--- config.mk ---
export PLATFORM = ihp-sg13g2
export DESIGN_NAME = psg_write_fifo
export DESIGN_NICKNAME = d
export VERILOG_FILES = /design/src/rtl/psg_pkg.sv /design/src/rtl/psg_byte_fifo.sv /design/src/rtl/psg_write_fifo.sv
export SDC_FILE = /design/constraint.sdc
export NUM_CORES = 1
export LEC_CHECK = 0
export ABC_AREA = 1
export BUFFER_PORTS_ARGS = -buffer_cell sg13g2_buf_2
export CAP_MARGIN = 20
export CORE_ASPECT_RATIO = 1.2
export CORE_MARGIN = 20
export CORE_UTILIZATION = 35
export CTS_CLUSTER_SIZE = 8
export DETAILED_ROUTE_END_ITERATION = 6
export PLACE_DENSITY_LB_ADDON = 0.1
export SLEW_MARGIN = 10
export SYNTH_ARGS = -nofsm -noshare
export SYNTH_HDL_FRONTEND = slang
export SYNTH_HIERARCHICAL = 1
export SYNTH_SLANG_ARGS = --single-unit
--- constraint.sdc ---
create_clock -name clk -period 1.5 [get_ports clk]
set_input_delay 0.15 -clock clk [delete_from_list [all_inputs] [get_ports clk]]
set_output_delay 0.15 -clock clk [all_outputs]
set_load 0.05 [all_outputs]
--- src/rtl/psg_pkg.sv ---
// Shared types and defaults for the PSG write FIFO: FSM state encoding, bus width, default sizing.
package psg_pkg;

  localparam int unsigned PSG_BYTE_W          = 8;
  localparam int unsigned PSG_DEFAULT_DEPTH   = 8;
  localparam int unsigned PSG_DEFAULT_HOLDOFF = 32;
  localparam int unsigned PSG_HOLD_W          = 8;

  typedef enum logic [1:0] {
    IDLE   = 2'd0,
    STROBE = 2'd1,
    HOLD   = 2'd2
  } psg_state_e;

endpackage

--- src/rtl/psg_byte_fifo.sv ---
// Byte FIFO with registered storage: a byte pushed on one edge is visible at the head from the next cycle.
module psg_byte_fifo
  import psg_pkg::*;
#(
  parameter int unsigned DEPTH = PSG_DEFAULT_DEPTH,
  localparam int unsigned PTR_W = $clog2(DEPTH),
  localparam int unsigned CNT_W = PTR_W + 1
) (
  input  logic                  clk,
  input  logic                  reset,
  input  logic                  push_i,
  input  logic [PSG_BYTE_W-1:0] push_data_i,
  input  logic                  pop_i,
  output logic [PSG_BYTE_W-1:0] head_o,
  output logic                  full_o,
  output logic                  empty_o,
  output logic [CNT_W-1:0]      count_o
);

  logic [PSG_BYTE_W-1:0] mem_q [DEPTH];
  logic [PTR_W-1:0]      wr_ptr_q;
  logic [PTR_W-1:0]      rd_ptr_q;
  logic [CNT_W-1:0]      count_q;
  logic                  do_push;
  logic                  do_pop;

  assign full_o  = (count_q == CNT_W'(DEPTH));
  assign empty_o = (count_q == '0);
  assign do_push = push_i && !full_o;
  assign do_pop  = pop_i && !empty_o;
  assign head_o  = mem_q[rd_ptr_q];
  assign count_o = count_q;

  // Pointers wrap naturally because DEPTH is a power of two.
  always_ff @(posedge clk) begin
    if (reset) begin
      wr_ptr_q <= '0;
      rd_ptr_q <= '0;
      count_q  <= '0;
    end else begin
      if (do_push) wr_ptr_q <= wr_ptr_q + PTR_W'(1);
      if (do_pop)  rd_ptr_q <= rd_ptr_q + PTR_W'(1);
      case ({do_push, do_pop})
        2'b10:   count_q <= count_q + CNT_W'(1);
        2'b01:   count_q <= count_q - CNT_W'(1);
        default: count_q <= count_q;
      endcase
    end
  end

  always_ff @(posedge clk) begin
    if (do_push) mem_q[wr_ptr_q] <= push_data_i;
  end

endmodule

--- src/rtl/psg_write_fifo.sv ---
// Queues host register writes and replays them to an SN76489 with a fixed strobe-to-strobe spacing.
// Optional: define PSG_WRITE_FIFO_LEVEL_EN to expose the FIFO occupancy on port 'level'.
module psg_write_fifo
  import psg_pkg::*;
#(
  parameter int unsigned DEPTH          = PSG_DEFAULT_DEPTH,
  parameter int unsigned HOLDOFF_CYCLES = PSG_DEFAULT_HOLDOFF
) (
  input  logic       clk,
  input  logic       reset,
  input  logic [7:0] in_data,
  input  logic       in_valid,
  output logic       in_ready,
  output logic [7:0] psg_data,
  output logic       psg_we_n,
  output logic       busy
`ifdef PSG_WRITE_FIFO_LEVEL_EN
  ,
  output logic [$clog2(DEPTH):0] level
`endif
);

  localparam int unsigned CNT_W = $clog2(DEPTH) + 1;
  localparam logic [PSG_HOLD_W-1:0] HOLD_LOAD = PSG_HOLD_W'(HOLDOFF_CYCLES - 2);

  psg_state_e            state_q, state_d;
  logic [PSG_HOLD_W-1:0] cnt_q, cnt_d;
  logic [PSG_BYTE_W-1:0] data_q, data_d;
  logic                  we_n_q, we_n_d;

  logic                  pop_c;
  logic                  fifo_full;
  logic                  fifo_empty;
  logic [PSG_BYTE_W-1:0] fifo_head;
  logic [CNT_W-1:0]      fifo_count;

  psg_byte_fifo #(.DEPTH(DEPTH)) u_fifo (
    .clk         (clk),
    .reset       (reset),
    .push_i      (in_valid),
    .push_data_i (in_data),
    .pop_i       (pop_c),
    .head_o      (fifo_head),
    .full_o      (fifo_full),
    .empty_o     (fifo_empty),
    .count_o     (fifo_count)
  );

  assign in_ready = !fifo_full;
  assign psg_data = data_q;
  assign psg_we_n = we_n_q;
  assign busy     = (fifo_count != '0) || (state_q != IDLE);

`ifdef PSG_WRITE_FIFO_LEVEL_EN
  assign level = fifo_count;
`endif

  always_ff @(posedge clk) begin
    if (reset) begin
      state_q <= IDLE;
      cnt_q   <= '0;
      data_q  <= '0;
      we_n_q  <= 1'b1;
    end else begin
      state_q <= state_d;
      cnt_q   <= cnt_d;
      data_q  <= data_d;
      we_n_q  <= we_n_d;
    end
  end

  // Each pop loads the data bus and opens a one-cycle strobe; HOLD spaces consecutive strobes.
  always_comb begin
    state_d = state_q;
    cnt_d   = cnt_q;
    data_d  = data_q;
    we_n_d  = 1'b1;
    pop_c   = 1'b0;
    case (state_q)
      IDLE: begin
        if (!fifo_empty) begin
          pop_c   = 1'b1;
          data_d  = fifo_head;
          we_n_d  = 1'b0;
          state_d = STROBE;
        end
      end
      STROBE: begin
        cnt_d   = HOLD_LOAD;
        state_d = HOLD;
      end
      HOLD: begin
        if (cnt_q == '0) begin
          if (!fifo_empty) begin
            pop_c   = 1'b1;
            data_d  = fifo_head;
            we_n_d  = 1'b0;
            state_d = STROBE;
          end else begin
            state_d = IDLE;
          end
        end else begin
          cnt_d = cnt_q - PSG_HOLD_W'(1);
        end
      end
      default: state_d = IDLE;
    endcase
  end

endmodule

==> results.cfg <==
[run_status]
status = finished, violations left
violations = fanout limit

[timing]
rsz0062_at_grt = yes
setup_ws_ns = 0.0804
max_freq_mhz = 704
setup-violations-final = 0
slew_headroom = 0.880
drv_fanout = 1
finalHoldViolCount = 0
fin_crit_sh = 0.946
drv_slew = 0
worst_hold_slack_ns = 0.0243
worst_slew_pin_slew_ns = 0.301
min_period_ns = 1.42
skew_ns = 0.00608

[power]
p_sw_frac = 0.259
ir_drop_mv = 18.3
power.net_switching_mw = 2.53
p_total_mw = 9.76
p_int_mw = 7.23
leakage_nw = 860
pwr-share-comb = 0.254
seq_power_share = 0.489
p_clk_frac = 0.256
pwr_density_cell_nw_per_um2 = 930

[clocking]
numClockSinks = 96
htree_levels = 4
cts_made_buffers = 17
clockRootBuffer = buf_8
cts.clk_slew.worst_paths_ns = 0.03
cts_buffer_depth = 2
cts_tree = done
clk_latency_ns = 0.30

[worst_hold_path]
hp-class = in2reg

[floorplanning]
die_w_um = 182
coreArea_um2 = 23600
initial_core_util = 0.359
die_h_um = 210
io_pins = 22
n_tap_cell = 0
die_area_um2 = 38300
rows = 44

[placed_design]
hpwl_um = 11500
pre_cts_ws_ns = 0.0302
numPortBuffers = 21
place_area_um2 = 9540
gp_congestion = 0.461

[logic_synthesis]
synth_top_cell_by_area = dfrbpq_1
yosysMostFrequentCell = o21ai_1
ys_seq_elements = 96
synth_ff_type = dfrbpq_1
synth_area_leaders = dfrbpq_1, o21ai_1, nand2_1
syn_avg_cell_area_um2 = 15.6
synth_seq_area_share = 0.556
synth_top_area_share = 0.556
postSynthCellCount = 542
ys_warn_count = 4
synth_cell_types = 25
yosys-top-cells-count = o21ai_1, nand2_1, dfrbpq_1
syn-cell-area_um2 = 8470

[global_routing]
grt_usage = 0.0548
antenna_found_initial = 0
grt_pass1_wl_um = 24000
grt_pass1_vias = 3912
grt_max_degree = 17
grt-ovfl-total = 0

[worst_setup_path]
worstPathArrival_ns = 1.60
required_ns = 1.68
critPathSlowestCell = dfrbpq_2
critPathCaptureType = flip-flop
crit_path_frequent_cell = nand2_2
worstSetupPathType = reg2reg
worstPathCellList = nor2_2 > nand3_1 > nor3_2 > nand3_1 > nand2_2 > nand2_2 > inv_2 > nor2b_2 > nand2_2 > nand2_2 > nand2_2 > nand2_2 > nand2_2 > nand2b_1 > nor2b_1
critical_path.startpoint_type = flip-flop
critPathMaxStageDelay_ns = 0.20
cp_max_fo = 4
path_buf_inv = 1
crit_family = simple AND/OR/NAND/NOR gates

[cells_and_area]
area_delta_synth_final_pct = 24.0
seq_area_um2 = 4710
insertedDiodeCount = 0
multi_input_area_um2 = 3250
fillers = 1476
fin_area_um2 = 10500
utilization = 0.446
finalNetCount = 716
layout-drive-gt1-share = 0.114

[routing]
drtIter0Drc = 131
num_vias = 3764
first_pass_iters = 4
wl_per_cell_um = 20.8
routed_via_density = 5.24
postRouteAntennaNets = 0
finalWirelength_um = 14900
drc = 0

[run]
maxCapViolCount = 0
[power by group through the flow]
stage	combinational, mW	sequential (mW)	clock (mW)
floorplan	1.67	4.86	0
global placement	2.37	4.79	0
global route	2.80	4.83	2.67
finish	2.48	4.77	2.50
detailed placement	2.40	4.81	0
CTS	2.41	4.78	2.56
[sequential cells by signal (all words and copies together) (netlist names), named ones only]
signal           count
u_fifo/mem_q        64
cnt_q                8
psg_data             8
u_fifo/count_o       4
u_fifo/rd_ptr_q      3
u_fifo/wr_ptr_q      3
state_q              2
psg_we_n             1
[repair_timing]
action                                  CTS  global route
endpoints found under the setup margin    0             8
gates resized for setup                   0             5
hold buffers                              0             0
setup buffers                             0            11
[cell usage in the layout, fill, tap and decap left out, drive strengths merged]
master / n
inv: 58
tiehi: 96
nor3: 9
nor4: 1
nand3: 20
mux2: 8
a21o: 10
dfrbpq: 96
nand2: 109
nor2: 37
xnor2: 2
o21ai: 119
nand2b: 10
nor2b: 17
buf: 106
nand3b: 2
a21oi: 18
[worst register-to-register path, stage by stage (launching register included)]
cell and delay [ns]:
dfrbpq_2 0.20, nor2_2 0.08, nand3_1 0.11, nor3_2 0.10
nand3_1 0.10, nand2_2 0.05, nand2_2 0.06, inv_2 0.03
nor2b_2 0.14, nand2_2 0.08, nand2_2 0.06, nand2_2 0.06
nand2_2 0.05, nand2_2 0.05, nand2b_1 0.04, nor2b_1 0.09
[kinds of logic (layout without fill, tap and decap cells)]
logic type,after synthesis,in the layout,synth area share
multiplexers,8,8,0.0171
AO/OA/AOI/OAI,147,147,0.162
AND/OR/NAND/NOR,205,205,0.197
flip-flops,96,96,0.556
other,2,96,0.00171
XOR/XNOR,2,2,0.00343
buffers and inverters,82,164,0.0637
[final timing paths]
path,from,end,slack (ns),depth (start not counted)
min,in_data[3],u_fifo/mem_q[5][3]$_DFFE_PP_,0.02,3
min reg2reg,cnt_q[7]$_SDFFE_PP0P_,cnt_q[7]$_SDFFE_PP0P_,0.28,2
max reg2reg,cnt_q[1]$_SDFFE_PP0P_,u_fifo/count_o[2]$_SDFFE_PP0P_,0.08,15
max,cnt_q[1]$_SDFFE_PP0P_,u_fifo/count_o[2]$_SDFFE_PP0P_,0.08,15
[per-stage QoR]
| step | cells | setup TNS (ns) |
|---|---|---|
| 3_5_place_dp | 675 | 0 |
| 6_report | 718 | 0 |
| 5_1_grt | 718 | -0.146 |
| 3_3_place_gp | 675 | 0 |
| 4_1_cts | 707 | 0 |
| 2_1_floorplan | 636 | -0.0360 |
[routing by layer]
layer	routed length [µm]	vias up	track usage
Metal1	-	2086	-
Metal2	8970	1643	0.150
Metal3	5760	35	0.0774
Metal4	173	0	0.000699
Metal5	0	-	0
[final cells by class]
cell class                 count  area share
clock buffer                  32      0.0818
inverter                      58      0.0313
multi-input combinational    362       0.309
sequential                    96       0.448
tie                           96      0.0664
timing repair buffer          74      0.0628
(Power assumes the default switching activity.)
